### src/rtl/dmem_arbiter_if.sv
// dmem_arbiter_if -- one requester's connection to the data-memory arbiter.
//
// Signals (master drives the request side, arbiter drives the response side):
//   req      request valid; held with its fields until gnt
//   addr     word address (ADDR_W bits)
//   byteena  byte enables for writes
//   wdata    write data
//   wren     1 = write, 0 = read
//   lock     keep ownership of the memory after this transfer
//   gnt      request accepted this cycle (combinational)
//   rvalid   read data valid, one cycle after an accepted read
//   rdata    read data, held while rvalid is low
interface dmem_arbiter_if #(
  parameter int ADDR_W = 14
);
  logic              req;
  logic [ADDR_W-1:0] addr;
  logic [3:0]        byteena;
  logic [31:0]       wdata;
  logic              wren;
  logic              lock;
  logic              gnt;
  logic              rvalid;
  logic [31:0]       rdata;

  modport master (
    output req, addr, byteena, wdata, wren, lock,
    input  gnt, rvalid, rdata
  );

  modport slave (
    input  req, addr, byteena, wdata, wren, lock,
    output gnt, rvalid, rdata
  );
endinterface

### src/rtl/dmem_arbiter.sv
// dmem_arbiter -- shares the single-port data memory between the core
// load/store unit (m0) and the AES state/key fetch port (m1).
//
// Round-robin per cycle, optional burst lock bounded by MAX_HOLD cycles of
// the other master waiting, and registered read-data return (1-cycle latency).
//
// Ports:
//   clock, reset_n       rising-edge clock, asynchronous active-low reset
//   m0, m1               requester interfaces (dmem_arbiter_if.slave)
//   mem_address/byteena/data/wren   to the memory, muxed from the granted master
//   mem_q                combinational read data from the memory
//   stat_gnt0/1, stat_conflict      saturating event counters
//
// Build option: define DMEM_ARB_STATS_EN to enable the counters; otherwise
// the stat outputs are present but tied to zero.
module dmem_arbiter #(
  parameter int ADDR_W   = 14,
  parameter int MAX_HOLD = 8
) (
  input  logic              clock,
  input  logic              reset_n,
  dmem_arbiter_if.slave     m0,
  dmem_arbiter_if.slave     m1,
  output logic [ADDR_W-1:0] mem_address,
  output logic [3:0]        mem_byteena,
  output logic [31:0]       mem_data,
  output logic              mem_wren,
  input  logic [31:0]       mem_q,
  output logic [31:0]       stat_gnt0,
  output logic [31:0]       stat_gnt1,
  output logic [31:0]       stat_conflict
);

  typedef enum logic [1:0] {IDLE, OWN0, OWN1} state_t;

  localparam logic [7:0] HOLD_LAST = 8'(MAX_HOLD - 1);

  state_t      state_reg, state_next;
  logic        last_gnt_reg, last_gnt_next;
  logic [7:0]  hold_cnt_reg, hold_cnt_next;
  logic [1:0]  gnt;
  logic [1:0]  rd_acc;
  logic        rvalid_reg [2];
  logic [31:0] rdata_reg  [2];

  always_ff @(posedge clock or negedge reset_n) begin
    if (!reset_n) begin
      state_reg    <= IDLE;
      last_gnt_reg <= 1'b1;
      hold_cnt_reg <= '0;
    end else begin
      state_reg    <= state_next;
      last_gnt_reg <= last_gnt_next;
      hold_cnt_reg <= hold_cnt_next;
    end
  end

  always_comb begin
    state_next    = state_reg;
    last_gnt_next = last_gnt_reg;
    hold_cnt_next = hold_cnt_reg;
    gnt           = 2'b00;
    case (state_reg)
      IDLE: begin
        hold_cnt_next = '0;
        // On a conflict the master that did not win last time goes first.
        if (m0.req && (!m1.req || last_gnt_reg))
          gnt[0] = 1'b1;
        else if (m1.req)
          gnt[1] = 1'b1;
        if (gnt[0]) begin
          last_gnt_next = 1'b0;
          if (m0.lock) state_next = OWN0;
        end
        if (gnt[1]) begin
          last_gnt_next = 1'b1;
          if (m1.lock) state_next = OWN1;
        end
      end
      OWN0: begin
        gnt[0] = m0.req;
        if (gnt[0]) begin
          last_gnt_next = 1'b0;
          if (!m0.lock) state_next = IDLE;
        end
        // Forced release overrides a lock request made in the same cycle;
        // last_gnt=0 hands the next conflict to m1.
        if (m1.req) begin
          if (hold_cnt_reg >= HOLD_LAST) begin
            state_next    = IDLE;
            last_gnt_next = 1'b0;
            hold_cnt_next = '0;
          end else begin
            hold_cnt_next = hold_cnt_reg + 8'd1;
          end
        end else begin
          hold_cnt_next = '0;
        end
      end
      OWN1: begin
        gnt[1] = m1.req;
        if (gnt[1]) begin
          last_gnt_next = 1'b1;
          if (!m1.lock) state_next = IDLE;
        end
        if (m0.req) begin
          if (hold_cnt_reg >= HOLD_LAST) begin
            state_next    = IDLE;
            last_gnt_next = 1'b1;
            hold_cnt_next = '0;
          end else begin
            hold_cnt_next = hold_cnt_reg + 8'd1;
          end
        end else begin
          hold_cnt_next = '0;
        end
      end
      default: state_next = IDLE;
    endcase
    if (!reset_n) gnt = 2'b00;
  end

  // Memory-side mux; with no grant the memory sees m0's address/data but
  // no byte enables and no write.
  always_comb begin
    mem_address = m0.addr;
    mem_data    = m0.wdata;
    mem_byteena = 4'b0000;
    mem_wren    = 1'b0;
    if (gnt[0]) begin
      mem_byteena = m0.byteena;
      mem_wren    = m0.wren;
    end else if (gnt[1]) begin
      mem_address = m1.addr;
      mem_data    = m1.wdata;
      mem_byteena = m1.byteena;
      mem_wren    = m1.wren;
    end
  end

  assign rd_acc[0] = gnt[0] & ~m0.wren;
  assign rd_acc[1] = gnt[1] & ~m1.wren;

  always_ff @(posedge clock or negedge reset_n) begin
    if (!reset_n) begin
      for (int i = 0; i < 2; i++) begin
        rvalid_reg[i] <= 1'b0;
        rdata_reg[i]  <= '0;
      end
    end else begin
      for (int i = 0; i < 2; i++) begin
        rvalid_reg[i] <= rd_acc[i];
        if (rd_acc[i]) rdata_reg[i] <= mem_q;
      end
    end
  end

  assign m0.gnt    = gnt[0];
  assign m1.gnt    = gnt[1];
  assign m0.rvalid = rvalid_reg[0];
  assign m1.rvalid = rvalid_reg[1];
  assign m0.rdata  = rdata_reg[0];
  assign m1.rdata  = rdata_reg[1];

`ifdef DMEM_ARB_STATS_EN
  logic [31:0] stat_gnt0_reg, stat_gnt1_reg, stat_conflict_reg;
  logic        conflict;

  // Both requesting with at most one grant means someone was blocked.
  assign conflict = m0.req & m1.req & ~(gnt[0] & gnt[1]);

  always_ff @(posedge clock or negedge reset_n) begin
    if (!reset_n) begin
      stat_gnt0_reg     <= '0;
      stat_gnt1_reg     <= '0;
      stat_conflict_reg <= '0;
    end else begin
      if (gnt[0] && stat_gnt0_reg != 32'hFFFF_FFFF)
        stat_gnt0_reg <= stat_gnt0_reg + 32'd1;
      if (gnt[1] && stat_gnt1_reg != 32'hFFFF_FFFF)
        stat_gnt1_reg <= stat_gnt1_reg + 32'd1;
      if (conflict && stat_conflict_reg != 32'hFFFF_FFFF)
        stat_conflict_reg <= stat_conflict_reg + 32'd1;
    end
  end

  assign stat_gnt0     = stat_gnt0_reg;
  assign stat_gnt1     = stat_gnt1_reg;
  assign stat_conflict = stat_conflict_reg;
`else
  assign stat_gnt0     = '0;
  assign stat_gnt1     = '0;
  assign stat_conflict = '0;
`endif

endmodule
### src/flat_wrapper.sv
// flat-port wrapper written by rule: the top's interface ports become plain ports
module dmem_arbiter_flat 
#(
  parameter int ADDR_W   = 14,
  parameter int MAX_HOLD = 8
)
  (clock, reset_n, mem_address, mem_byteena, mem_data, mem_wren, mem_q, stat_gnt0, stat_gnt1, stat_conflict, m0_req, m0_addr, m0_byteena, m0_wdata, m0_wren, m0_lock, m0_gnt, m0_rvalid, m0_rdata, m1_req, m1_addr, m1_byteena, m1_wdata, m1_wren, m1_lock, m1_gnt, m1_rvalid, m1_rdata);
  dmem_arbiter_if #(.ADDR_W(ADDR_W)) m0_i ();
  dmem_arbiter_if #(.ADDR_W(ADDR_W)) m1_i ();
  input  logic clock;
  input  logic reset_n;
  output logic [ADDR_W-1:0] mem_address;
  output logic [3:0] mem_byteena;
  output logic [31:0] mem_data;
  output logic mem_wren;
  input  logic [31:0] mem_q;
  output logic [31:0] stat_gnt0;
  output logic [31:0] stat_gnt1;
  output logic [31:0] stat_conflict;
  input wire logic [$bits(m0_i.req)-1:0] m0_req;
  input wire logic [$bits(m0_i.addr)-1:0] m0_addr;
  input wire logic [$bits(m0_i.byteena)-1:0] m0_byteena;
  input wire logic [$bits(m0_i.wdata)-1:0] m0_wdata;
  input wire logic [$bits(m0_i.wren)-1:0] m0_wren;
  input wire logic [$bits(m0_i.lock)-1:0] m0_lock;
  output wire logic [$bits(m0_i.gnt)-1:0] m0_gnt;
  output wire logic [$bits(m0_i.rvalid)-1:0] m0_rvalid;
  output wire logic [$bits(m0_i.rdata)-1:0] m0_rdata;
  input wire logic [$bits(m1_i.req)-1:0] m1_req;
  input wire logic [$bits(m1_i.addr)-1:0] m1_addr;
  input wire logic [$bits(m1_i.byteena)-1:0] m1_byteena;
  input wire logic [$bits(m1_i.wdata)-1:0] m1_wdata;
  input wire logic [$bits(m1_i.wren)-1:0] m1_wren;
  input wire logic [$bits(m1_i.lock)-1:0] m1_lock;
  output wire logic [$bits(m1_i.gnt)-1:0] m1_gnt;
  output wire logic [$bits(m1_i.rvalid)-1:0] m1_rvalid;
  output wire logic [$bits(m1_i.rdata)-1:0] m1_rdata;
  assign m0_i.req = m0_req;
  assign m0_i.addr = m0_addr;
  assign m0_i.byteena = m0_byteena;
  assign m0_i.wdata = m0_wdata;
  assign m0_i.wren = m0_wren;
  assign m0_i.lock = m0_lock;
  assign m0_gnt = m0_i.gnt;
  assign m0_rvalid = m0_i.rvalid;
  assign m0_rdata = m0_i.rdata;
  assign m1_i.req = m1_req;
  assign m1_i.addr = m1_addr;
  assign m1_i.byteena = m1_byteena;
  assign m1_i.wdata = m1_wdata;
  assign m1_i.wren = m1_wren;
  assign m1_i.lock = m1_lock;
  assign m1_gnt = m1_i.gnt;
  assign m1_rvalid = m1_i.rvalid;
  assign m1_rdata = m1_i.rdata;
  dmem_arbiter #(.ADDR_W(ADDR_W), .MAX_HOLD(MAX_HOLD)) u_core (.clock(clock), .reset_n(reset_n), .m0(m0_i), .m1(m1_i), .mem_address(mem_address), .mem_byteena(mem_byteena), .mem_data(mem_data), .mem_wren(mem_wren), .mem_q(mem_q), .stat_gnt0(stat_gnt0), .stat_gnt1(stat_gnt1), .stat_conflict(stat_conflict));
endmodule
### config.mk
export PLATFORM = asap7
export DESIGN_NAME = dmem_arbiter_flat
export DESIGN_NICKNAME = d
export VERILOG_FILES = /design/src/rtl/dmem_arbiter_if.sv /design/src/rtl/dmem_arbiter.sv /design/src/flat_wrapper.sv
export SDC_FILE = /design/constraint.sdc
export NUM_CORES = 1
export LEC_CHECK = 0
export ABC_AREA = 1
export BUFFER_PORTS_ARGS = -buffer_cell BUFx2_ASAP7_75t_R
export CAP_MARGIN = 25
export CORE_MARGIN = 1.5
export CORE_UTILIZATION = 30
export CORNER = TC
export DETAILED_ROUTE_END_ITERATION = 8
export GPL_TIMING_DRIVEN = 0
export SYNTH_ARGS = -nofsm -noshare
export SYNTH_HDL_FRONTEND = slang
export SYNTH_SLANG_ARGS = --single-unit
### constraint.sdc
# times in ps, capacitances in fF
create_clock -name clock -period 545 [get_ports clock]
set_input_delay 163.5 -clock clock [delete_from_list [all_inputs] [get_ports clock]]
set_output_delay 163.5 -clock clock [all_outputs]
set_load 5 [all_outputs]
==> results.txt, run 1 <==
The run finished with clean final reports. The initial utilization of the core area, before any placement, comes to 30.5%. In this run the remaining antenna-violating nets after routing total 0.

The slew of the pin with the lowest slew margin is 79.5 ps, and the critical-path maximum fanout is 10. Setup repair after global routing could not meet its margin everywhere. The relative max-transition margin was 75.1%; the number of buffers and inverters on the critical path was 5. The netlist uses 22 different library cells. The clock slew at the register clock pins of the worst setup and hold paths came out at 25 ps.

Summing all non-filler instances in the final layout gives an area of 106 sq um. The H-tree was split into 3 levels. Walking the worst path, the cells encountered are BUFx4f, AOI21x1, AOI21x1, INVx2, BUFx6f, BUFx6f, AO21x1, BUFx2. Setup violations remaining at the end of the flow were counted as 0. The first global-routing pass estimated 3410 microns of wire. Wires add up to 2370 microns. The clock drives 72 sinks.

The tools report the accumulated negative setup slack as 0 ps. The run gives 0 as the number of pins exceeding their max-slew limit in the final report. The final routed wire length divided by cell count is 2.06 microns, and the count of synthesis-stage warnings from yosys is 1.

Summed over its instances, the top area cell type makes up 37.2% of the synthesized netlist area. The placeable core region is 240 sq um, and the synthesis-to-finish area growth is 44.9%. After layout, the minimum clock period comes to 534 ps. The register-to-register setup slack came out at 254 ps. The die covers 347 sq um.

TritonCTS built the clock tree. For the routability congestion estimate from global placement, the log shows 0.547. In this run the horizontal extent of the chip is 18.6 microns.

The largest individual stage delay along the critical path comes from the cell AOI21x1. The power per cell area came out at 9510 nW/um^2. The average instance in the mapped netlist occupies 0.123 sq um. The synthesized design contains 72 register bits.

The largest total area in the synthesized netlist belongs to DFFASRHQNx1. The count of buffers inserted at the top-level ports came out at 255. After synthesis the cells add up to 73.3 sq um. The run gives 0 as the global route total overflow.

After detailed routing, the number of remaining DRC violations is 0. Estimated wirelength of the detail-placed design: 2000 microns. STA classifies the critical path startpoint as an input pin. Counting along the longest clock path gives a buffer depth of 2. The tools report the first-pass detailed-route iteration total as 3. For the worst setup path, the data required time is 382 ps. In this run the cell area measured after placement is 103 sq um. For this run, the register share of the synthesized area comes to 37.2%. For the hold violation total from the final report, the log shows 0. STA puts the critical path data arrival time at 370 ps. In the final layout, the share of cells above drive strength 1 is 45.0%. Counting every instance in the synthesized netlist gives 595. The tools report the peak clock frequency supported by timing as 1870 MHz. At the later pin of the worst-skew pair, clock insertion delay measures 64 ps.

Timing startpoint of the critical path: m1_req. Final worst-path cycle share: 97.9%. The run gives 57 as the number of core rows. Among cell families on the critical path, the largest total delay comes from buffers and inverters. The die height is 18.6 microns. The total global routing track utilization is 7.90%, and the via count of the first global-routing pass is 6003. The tools report the number of buffers created by CTS as 9. The worst setup path is of the input pin to output pin kind. The startpoint identified for the worst hold timing path is u_core.m1.rdata[26]$_DFFE_PN0P_.

By area the synthesized netlist is led by DFFASRHQNx1 37%, BUFx2 11%, NAND3x1 7.7%, AOI21x1 6.7%, AO21x1 6.2%. The count of pins on the block boundary was 355; the maximum vdd drop was 0.00289 V. The first routing iteration left 27 violations. The largest clock skew in the final design came out at 4.62 ps. The count of inserted antenna diode cells was 0; the delay of the slowest cell on the worst path was 39 ps. In this run the worst hold path is classified as flop to flop. Entering global routing, the biggest net connects 40 pins. For this design the static power due to leakage is 84.0 nW. The count of max-cap constraint violations is 0. In the final design database the tool counted 1174 nets. Origin of the critical flop-to-flop path: u_core.state_reg[0]$_DFF_PN0_. For the via total after detailed routing, the log shows 6290. The cell at the root of the clock tree was BUFx4. The worst setup path is captured at an output pin. The routed via count divided by cell count came out at 5.46.
-- through the flow --
step                      power, mW  std cells  setup slack (ps)  utilization [%]  hold WS (ps)
after CTS                      1.02       1149             0.786             43.8          57.4
after global routing           1.05       1153            -0.234             44.2          58.1
final                          1.01       1153              11.4             44.2          56.8
after global placement        0.903       1130              -174             42.7          57.3
after floorplan               0.740        761              29.3                -          56.0
after detailed placement      0.907       1131             -62.5             42.9          58.0
-- power by group --
part / internal, mW / total (mW) / switching [mW]
sequential: 0.258 / 0.297 / 0.0389
clock: 0.0484 / 0.106 / 0.0578
combinational: 0.213 / 0.608 / 0.394
-- cells in the mapped netlist (all sizes together) --
| library cell | count |
|---|---|
| NAND3 | 35 |
| NAND2 | 44 |
| TIELO | 1 |
| BUF | 131 |
| AND3 | 2 |
| DFFASRHQN | 72 |
| NOR2 | 42 |
| OAI21 | 36 |
| TIEHI | 1 |
| AOI21 | 42 |
| AO32 | 1 |
| AND2 | 51 |
| OA21 | 3 |
| INV | 82 |
| AO21 | 52 |
-- cell families after synthesis --
family	count (synthesis)	synth area share (%)
buffers and inverters	213	19.1
AND/OR/NAND/NOR	174	24.4
AO/OA/AOI/OAI	134	19.2
other	2	0.119
flip-flops	72	37.2
-- cells in the final DEF (no fill, tap or decap), types with 22 or more instances in the layout --
cell type    synthesis  layout
NAND2x1             42      42
BUFx2              110     355
AO21x1              52      52
BUFx3               14      22
AND2x2              51      50
AOI21x1             42      42
NAND3x1             35      34
TIELOx1              1      96
OAI21x1             36      36
INVx1               80      80
DFFASRHQNx1         72      72
NOR2x1              42      42
TIEHIx1              1      72
-- final cells by class --
type,instances,area (sq um)
flip-flops and latches,72,27.3
plain buffers,131,10.7
fillers,1387,134
tie cells,168,7.35
multi-input cells,308,32.1
inverters,82,3.65
well taps,114,3.32
clock inverters,4,0.321
clock buffers,12,1.37
repair buffers,262,20.1
-- what timing repair did --
action	4_1_cts	5_1_grt
hold endpoints to repair	0	0
endpoints found under the setup margin	52	50
cloned	0	2
pin swaps	1	2
hold buffers	0	0
gates resized for setup	11	23
setup buffers	2	2
-- routing by layer --
metal / vias up / routed length [microns] / global-route usage, % / part of all wire [%]
M6: 0 / 0 / 0 / 0
M3: 490 / 1040 / 14.4 / 44
M2: 3068 / 780 / 15.7 / 33
M5: 0 / 312 / 5.31 / 13
M4: 277 / 242 / 3.96 / 10
M1: 2455 / - / - / -
M7: - / 0 / 0 / 0
-- worst paths after layout --
kind / to / cells after the start
worst min register to register: u_core.m1.rdata[26]$_DFFE_PN0P_ / 1
worst min-delay path: u_core.m1.rdata[26]$_DFFE_PN0P_ / 1
min in group asynchronous: u_core.m1.rdata[12]$_DFFE_PN0P_ / 1
worst max-delay path: mem_data[1] / 8
worst max register to register: u_core.m1.rdata[29]$_DFFE_PN0P_ / 9
max in group asynchronous: u_core.m0.rdata[24]$_DFFE_PN0P_ / 2
Note: power is estimated with default switching activity, not from simulation.
==> run 2: changes to the inputs <==
--- a/config.mk
+++ b/config.mk
@@ -13,6 +13,7 @@
 export CORNER = TC
 export DETAILED_ROUTE_END_ITERATION = 8
 export GPL_TIMING_DRIVEN = 0
+export REMOVE_ABC_BUFFERS = 1
 export SYNTH_ARGS = -nofsm -noshare
 export SYNTH_HDL_FRONTEND = slang
 export SYNTH_SLANG_ARGS = --single-unit
==> run 2 against run 1 <==
Effect of this change: critical path type unchanged; power increased by 1.7%; highest routed layer unchanged; sequential power grew 1%; setup slack worse by 5.1 ps; clock power is 19% higher; clock skew shrank 0.62 ps.
==> results.txt, run 2 (same netlist as run 1, synthesis figures left out) <==
For the power after layout, the log shows 1.03 mW (was 1.01 mW). The worst reg2reg path depth is 10 (was 9), and the critical path data required time is 382 ps (about the same). Busiest layer in global routing: M2 (unchanged). Number of instances on the worst hold path: 1 (unchanged).

The accumulated negative setup slack is 0 ps (unchanged). The die height was 18.6 microns (unchanged); the relative max-transition margin was 27.8% (was 75.1%). The slew of the pin with the lowest slew margin is 231 ps (was 79.5 ps). The final critical delay including setup and external delays is 539 ps (was 534 ps), and the M3 track utilization from global routing is 13.3% (was 14.4%). Number of buffers inserted by hold repair at cts: 0 (unchanged).

The largest clock skew in the final design was 4.01 ps (was 4.62 ps); the leakage power figure was 74.5 nW (was 84.0 nW). The logs give 0 (unchanged) for the count of inserted antenna diode cells and 909 microns (was 1040 microns) for the detailed-routed wire length on M3. The logs give 0 (unchanged) for the number of antenna-violating nets in the routed design and 100 sq um (was 106 sq um) for the design area. Kind of start point of the critical path: an input pin (unchanged).

The maximum buffer depth of the clock tree was 2 (unchanged); the total global routing track utilization was 7.57% (was 7.90%). Most common library cell in the layout ignoring fill and taps: BUFx2 (unchanged). Data arrival time at the worst-slack endpoint: 375 ps (was 370 ps).

TritonCTS built the clock tree. The power per cell area was 10200 nW/um^2 (was 9510 nW/um^2); the routing usage on M4 was 5.10% (was 3.96%). The tools report the first-pass detailed-route iteration total as 3 (unchanged). H-tree depth reported by CTS: 3 (unchanged).

The peak clock frequency supported by timing was 1860 MHz (was 1870 MHz); the final routed wire length divided by cell count was 2.16 microns (was 2.06 microns). The synthesis-to-finish area growth is 36.8% (was 44.9%), and the count of max-cap constraint violations is 0 (unchanged). The count of buffers inserted at the top-level ports works out to 258 (was 255).

Commonest cells after routing, fill and taps aside: 230 x BUFx2, 96 x TIELOx1, 79 x INVx1 (was 355 x BUFx2, 96 x TIELOx1, 80 x INVx1). The number of failing setup endpoints in the final timing report is 0 (unchanged). The tools report the DRC violation total after the first TritonRoute iteration as 124 (was 27). The starting utilization of the core area was 30.5% (unchanged); the number of buffers created by CTS was 9 (unchanged). For the global route total overflow, the log shows 0 (unchanged).

For the estimated wirelength of the detail-placed design, the log shows 1800 microns (was 2000 microns). The number of pins exceeding their max-slew limit in the final report is 0 (unchanged), and the critical-path maximum fanout is 47 (was 10). The run gives 0.539 (was 0.547) as the routability congestion estimate from global placement. The logs give 56.9 ps (was 56.8 ps) for the worst hold slack and 48 (was 40) for the maximum number of pins on one net before global-route repair. The routed via count divided by cell count works out to 5.71 (was 5.46).

The worst hold-check path type is flop to flop (unchanged). The number of core rows is 57 (unchanged). The logs give 64 ps (about the same) for the source-to-sink clock delay at the later pin of the worst-skew pair and 347 sq um (unchanged) for the die footprint. The cell area reported after detailed placement was 95.5 sq um (was 103 sq um).

The hold violation total from the final report is 0 (unchanged), and the wire length on M2 is 841 microns (was 780 microns). Setup repair after global routing could not meet its margin everywhere. The via count of the first global-routing pass was 5688 (was 6003).

The horizontal extent of the die works out to 18.6 microns (unchanged). The run gives 2250 microns (was 2370 microns) as the total length of routed wires. The maximum vdd drop was 0.00224 V (was 0.00289 V). Via total after detailed routing: 5955 (was 6290). The number of clock sinks was 72 (unchanged); the final worst slack was 6.24 ps (was 11.4 ps). Share of final-layout standard cells stronger than drive strength 1: 38.6% (was 45.0%). The final worst-path cycle share came out at 98.9% (was 97.9%). The residual DRC count came out at 0 (unchanged). The M4 wirelength from detailed routing was 387 microns (was 242 microns).

The clock slew at the register clock pins of the worst setup and hold paths works out to 24 ps (was 25 ps). The count of pins on the block boundary came out at 355 (unchanged). The logs give 1063 (was 1174) for the post-layout net count and 3300 microns (was 3410 microns) for the first-pass GRT wire length.

The global routing M2 resource utilization is 16.6% (was 15.7%). The tools report the placeable core region as 240 sq um (unchanged). Element type at the critical path end: an output pin (unchanged). The tools report the cell at the root of the clock tree as BUFx4 (unchanged). The run finished with clean final reports. The category of the critical setup timing path is input pin to output pin (unchanged). The tools report the worst-case setup slack after placement as -157 ps (was -62.5 ps).
## run 2: through the flow
stage / cells / utilization (%)
6_report: 1042 / 41.8
2_1_floorplan: 630 / -
3_5_place_dp: 1015 / 39.8
5_1_grt: 1042 / 41.8
3_3_place_gp: 1002 / 38.5
4_1_cts: 1040 / 41.5
## run 2: layout make-up
type,count,area [sq um]
Clock buffer,14,1.88
Timing Repair Buffer,282,24.5
Clock inverter,2,0.190
Fill cell,1287,140
Tap cell,114,3.32
Inverter,82,3.70
Tie cell,168,7.35
Multi-Input combinational cell,308,32.1
Sequential cell,72,27.3
## run 2: worst paths after layout
kind	from	end	slack [ps]
min in group asynchronous	reset_n	u_core.m1.rdata[11]$_DFFE_PN0P_	88
min	u_core.m1.rdata[7]$_DFFE_PN0P_	u_core.m1.rdata[7]$_DFFE_PN0P_	57
min reg2reg	u_core.m1.rdata[7]$_DFFE_PN0P_	u_core.m1.rdata[7]$_DFFE_PN0P_	57
max reg2reg	u_core.state_reg[0]$_DFF_PN0_	u_core.m1.rdata[19]$_DFFE_PN0P_	153
max	reset_n	mem_address[13]	6
max in group asynchronous	reset_n	u_core.last_gnt_reg$_DFFE_PN1P_	383
## run 2: what timing repair did
action | in CTS | in global routing
gates resized for setup | 35 | 12
gates cloned | 4 | 0
endpoints found under the setup margin | 53 | 35
setup buffers | 5 | 2
## run 2: critical path: stages
cell and delay (ps):
BUFx16f 20, BUFx24 29, NAND3x2 17, AOI21x1 13, BUFx6f 29, INVx6 29, AO21x1 32, BUFx2 30
## run 2: report_power, final
group | total (mW) | leakage (nW) | switching, mW | internal [mW]
Sequential | 0.301 | 12.7 | 0.0435 | 0.258
Clock | 0.126 | 2.70 | 0.0594 | 0.0668
Combinational | 0.600 | 59.1 | 0.386 | 0.214
## run 2: routing by layer
metal | up-vias | share of wire [%]
M1 | 2233 | -
M2 | 3102 | 37
M3 | 486 | 40
M4 | 134 | 17
M5 | 0 | 5.1
M6 | 0 | 0
M7 | - | 0
==> run 3: changes to the inputs <==
--- a/config.mk
+++ b/config.mk
@@ -6,14 +6,17 @@
 export NUM_CORES = 1
 export LEC_CHECK = 0
 export ABC_AREA = 1
+export ABC_CLOCK_PERIOD_IN_PS = 545
 export BUFFER_PORTS_ARGS = -buffer_cell BUFx2_ASAP7_75t_R
 export CAP_MARGIN = 25
+export CORE_ASPECT_RATIO = 0.7
 export CORE_MARGIN = 1.5
 export CORE_UTILIZATION = 30
 export CORNER = TC
 export DETAILED_ROUTE_END_ITERATION = 8
 export GPL_TIMING_DRIVEN = 0
 export REMOVE_ABC_BUFFERS = 1
+export SKIP_CTS_REPAIR_TIMING = 1
 export SYNTH_ARGS = -nofsm -noshare
 export SYNTH_HDL_FRONTEND = slang
 export SYNTH_SLANG_ARGS = --single-unit
==> run 3 against run 2 <==
Effect of this change: register-to-register slack gained 47 ps; first-iteration DRC count fell by 17%; die area grew 0.43%; core utilization fell by 0.50 points; sequential cell count unchanged; critical endpoint is now m0_gnt; maximum frequency is 0.25% higher; setup slack gained 1.4 ps.
==> results.txt, run 3 (same netlist as run 1, synthesis figures left out) <==
The leakage power figure was 74.4 nW (was 74.5 nW); the number of antenna-violating nets in the routed design was 0 (unchanged). The routability congestion estimate from global placement is 0.547 (was 0.539). TritonCTS built the clock tree. The busiest layer in global routing is M2 (unchanged). The logs give 1259 (was 1287) for the number of fillers in the final layout and 12.5% (was 13.3%) for the M3 track utilization from global routing. The starting utilization of the core area is 30.4% (was 30.5%), and the count of buffers inserted at the top-level ports is 258 (unchanged). The total length of routed wires was 2260 microns (was 2250 microns). Estimated wirelength of the detail-placed design: 1830 microns (was 1800 microns). The run gives 48 (unchanged) as the maximum number of pins on one net before global-route repair. The run gives 0 ps (unchanged) as the accumulated negative setup slack.

Clock slew at the register clock pins of the worst setup and hold paths: 24 ps (about the same). The H-tree depth reported by CTS was 3 (unchanged). Most common library cell in the layout ignoring fill and taps: BUFx2 (unchanged). The horizontal extent of the die was 21.7 microns (was 18.6 microns); the final worst slack was 7.60 ps (was 6.24 ps).

For the footprint of the multi-input gates, the log shows 32.1 sq um (about the same). The final cell utilization of the core is 41.3% (was 41.8%). The slew of the pin with the lowest slew margin was 231 ps (about the same). Delay of the slowest cell on the worst path: 32 ps (about the same). The run gives 3250 microns (was 3300 microns) as the first-pass GRT wire length. Commonest cells after routing, fill and taps aside: 232 x BUFx2, 96 x TIELOx1, 79 x INVx1 (was 230 x BUFx2, 96 x TIELOx1, 79 x INVx1). The count of inserted antenna diode cells is 0 (unchanged), and the critical path data required time is 382 ps (about the same). The tools report the routing usage on M4 as 5.40% (was 5.10%).

The tools report the maximum vdd drop as 0.00180 V (was 0.00224 V). The relative max-transition margin is 27.8% (about the same). The number of core rows is 48 (was 57). Critical Path, Cell by Cell: BUFx3, INVx3, AOI21x1, BUFx3, NAND2x1, AOI21x1, BUFx10, BUFx10, BUFx2 (was BUFx16f, BUFx24, NAND3x2, AOI21x1, BUFx6f, INVx6, AO21x1, BUFx2). For the total global routing track utilization, the log shows 7.41% (was 7.57%).

Cell at the slowest stage of the critical path: BUFx2 (was AO21x1). The die height came out at 16.1 microns (was 18.6 microns). The cell at the root of the clock tree is BUFx4 (unchanged).

The final routed wire length divided by cell count is 2.20 microns (was 2.16 microns). The residual DRC count came out at 0 (unchanged). The source-to-sink clock delay at the later pin of the worst-skew pair was 63 ps (was 64 ps); the maximum buffer depth of the clock tree was 2 (unchanged).

Power per cell area: 10100 nW/um^2 (was 10200 nW/um^2). The startpoint of the tightest hold check path is u_core.m1.rdata[14]$_DFFE_PN0P_ (was u_core.m1.rdata[7]$_DFFE_PN0P_). The die footprint is 349 sq um (was 347 sq um), and the number of failing setup endpoints in the final timing report is 0 (unchanged). The run gives 1860 MHz (about the same) as the peak clock frequency supported by timing. Timing startpoint of the critical path: m0_req (was reset_n).

For the data arrival time at the worst-slack endpoint, the log shows 374 ps (was 375 ps). The final critical delay including setup and external delays came out at 537 ps (was 539 ps). The placeable core region was 241 sq um (was 240 sq um). The tools report the origin of the critical flop-to-flop path as u_core.state_reg[0]$_DFF_PN0_ (unchanged). The global route total overflow is 0 (unchanged). For the via count of the first global-routing pass, the log shows 5333 (was 5688). The worst hold slack was 56.7 ps (was 56.9 ps); the number of pins exceeding their max-slew limit in the final report was 0 (unchanged). For the global routing M2 resource utilization, the log shows 16.1% (was 16.6%).

The element type at the critical path end was an output pin (unchanged). The count of pins on the block boundary is 355 (unchanged). The run gives 9 (unchanged) as the number of buffers created by CTS.

The worst-case setup slack after placement is -88.2 ps (was -157 ps). The worst hold-check path type is flop to flop (unchanged). The category of the critical setup timing path was input pin to output pin (unchanged). The post-layout net count was 1066 (was 1063). The number of clock sinks came out at 72 (unchanged).

The tools report the via total after detailed routing as 6014 (was 5955). The logs give 3.72 ps (was 4.01 ps) for the largest clock skew in the final design and 0 (unchanged) for the hold violation total from the final report. The run gives 103 (was 124) as the DRC violation total after the first TritonRoute iteration.

The tools report the footprint of the flip-flops and latches as 27.3 sq um (unchanged). Critical-path maximum fanout: 10 (was 47). The tools report the first-pass detailed-route iteration total as 3 (unchanged).

The flow ran to the end, and the final reports show no timing, DRC or antenna violations. The routed via count divided by cell count is 5.86 (was 5.71), and the final worst-path cycle share is 98.6% (was 98.9%). Setup repair after global routing left no endpoint under its margin. The power after layout is 1.01 mW (was 1.03 mW), and the synthesis-to-finish area growth is 35.9% (was 36.8%).

The count of max-cap constraint violations was 0 (unchanged). The tools report the kind of start point of the critical path as an input pin (unchanged). Share of final-layout standard cells stronger than drive strength 1: 38.8% (was 38.6%).
run 3: worst paths after layout:
| path | endpoint | slack, ps | cells past startpoint |
|---|---|---|---|
| worst max-delay path | m0_gnt | 8 | 9 |
| worst min-delay path | u_core.m1.rdata[14]$_DFFE_PN0P_ | 57 | 1 |
| worst max register to register | u_core.m1.rdata[19]$_DFFE_PN0P_ | 201 | 9 |
| worst min register to register | u_core.m1.rdata[14]$_DFFE_PN0P_ | 57 | 1 |
| max in group asynchronous | u_core.m1.rdata[24]$_DFFE_PN0P_ | 384 | 2 |
| min in group asynchronous | u_core.m1.rdata[26]$_DFFE_PN0P_ | 86 | 1 |
run 3: per-stage QoR:
| step | area (sq um) | instances |
|---|---|---|
| global route | 99.6 | 1027 |
| floorplan | 70.2 | 630 |
| global placement | 91.8 | 984 |
| finish | 99.6 | 1027 |
| CTS | 97.0 | 1015 |
| detailed placement | 95.4 | 999 |
run 3: layer usage:
metal	up-vias	wire length [microns]	share of wire, %
M5	0	148	6.6
M6	0	0	0
M2	3080	849	38
M1	2239	-	-
M7	-	0	0
M4	181	339	15
M3	514	918	41
run 3: critical path, delay by kind of cell:
family | cells | cell delay (ps)
AND/OR/NAND/NOR | 1 | 12
AO/OA/AOI/OAI | 2 | 29
buffers and inverters | 6 | 155
run 3: power breakdown:
group	switching [mW]	internal, mW	total, mW	leakage (nW)
sequential	0.0451	0.258	0.303	12.7
clock	0.0552	0.0488	0.104	1.94
combinational	0.386	0.215	0.600	59.7
run 3: area by class of cell:
type	instances	area share [%]
Tie cell	168	7.38
Clock buffer	14	1.49
Multi-Input combinational cell	308	32.3
Sequential cell	72	27.4
Tap cell	96	2.81
Timing Repair Buffer	285	24.5
Inverter	82	3.95
Clock inverter	2	0.161
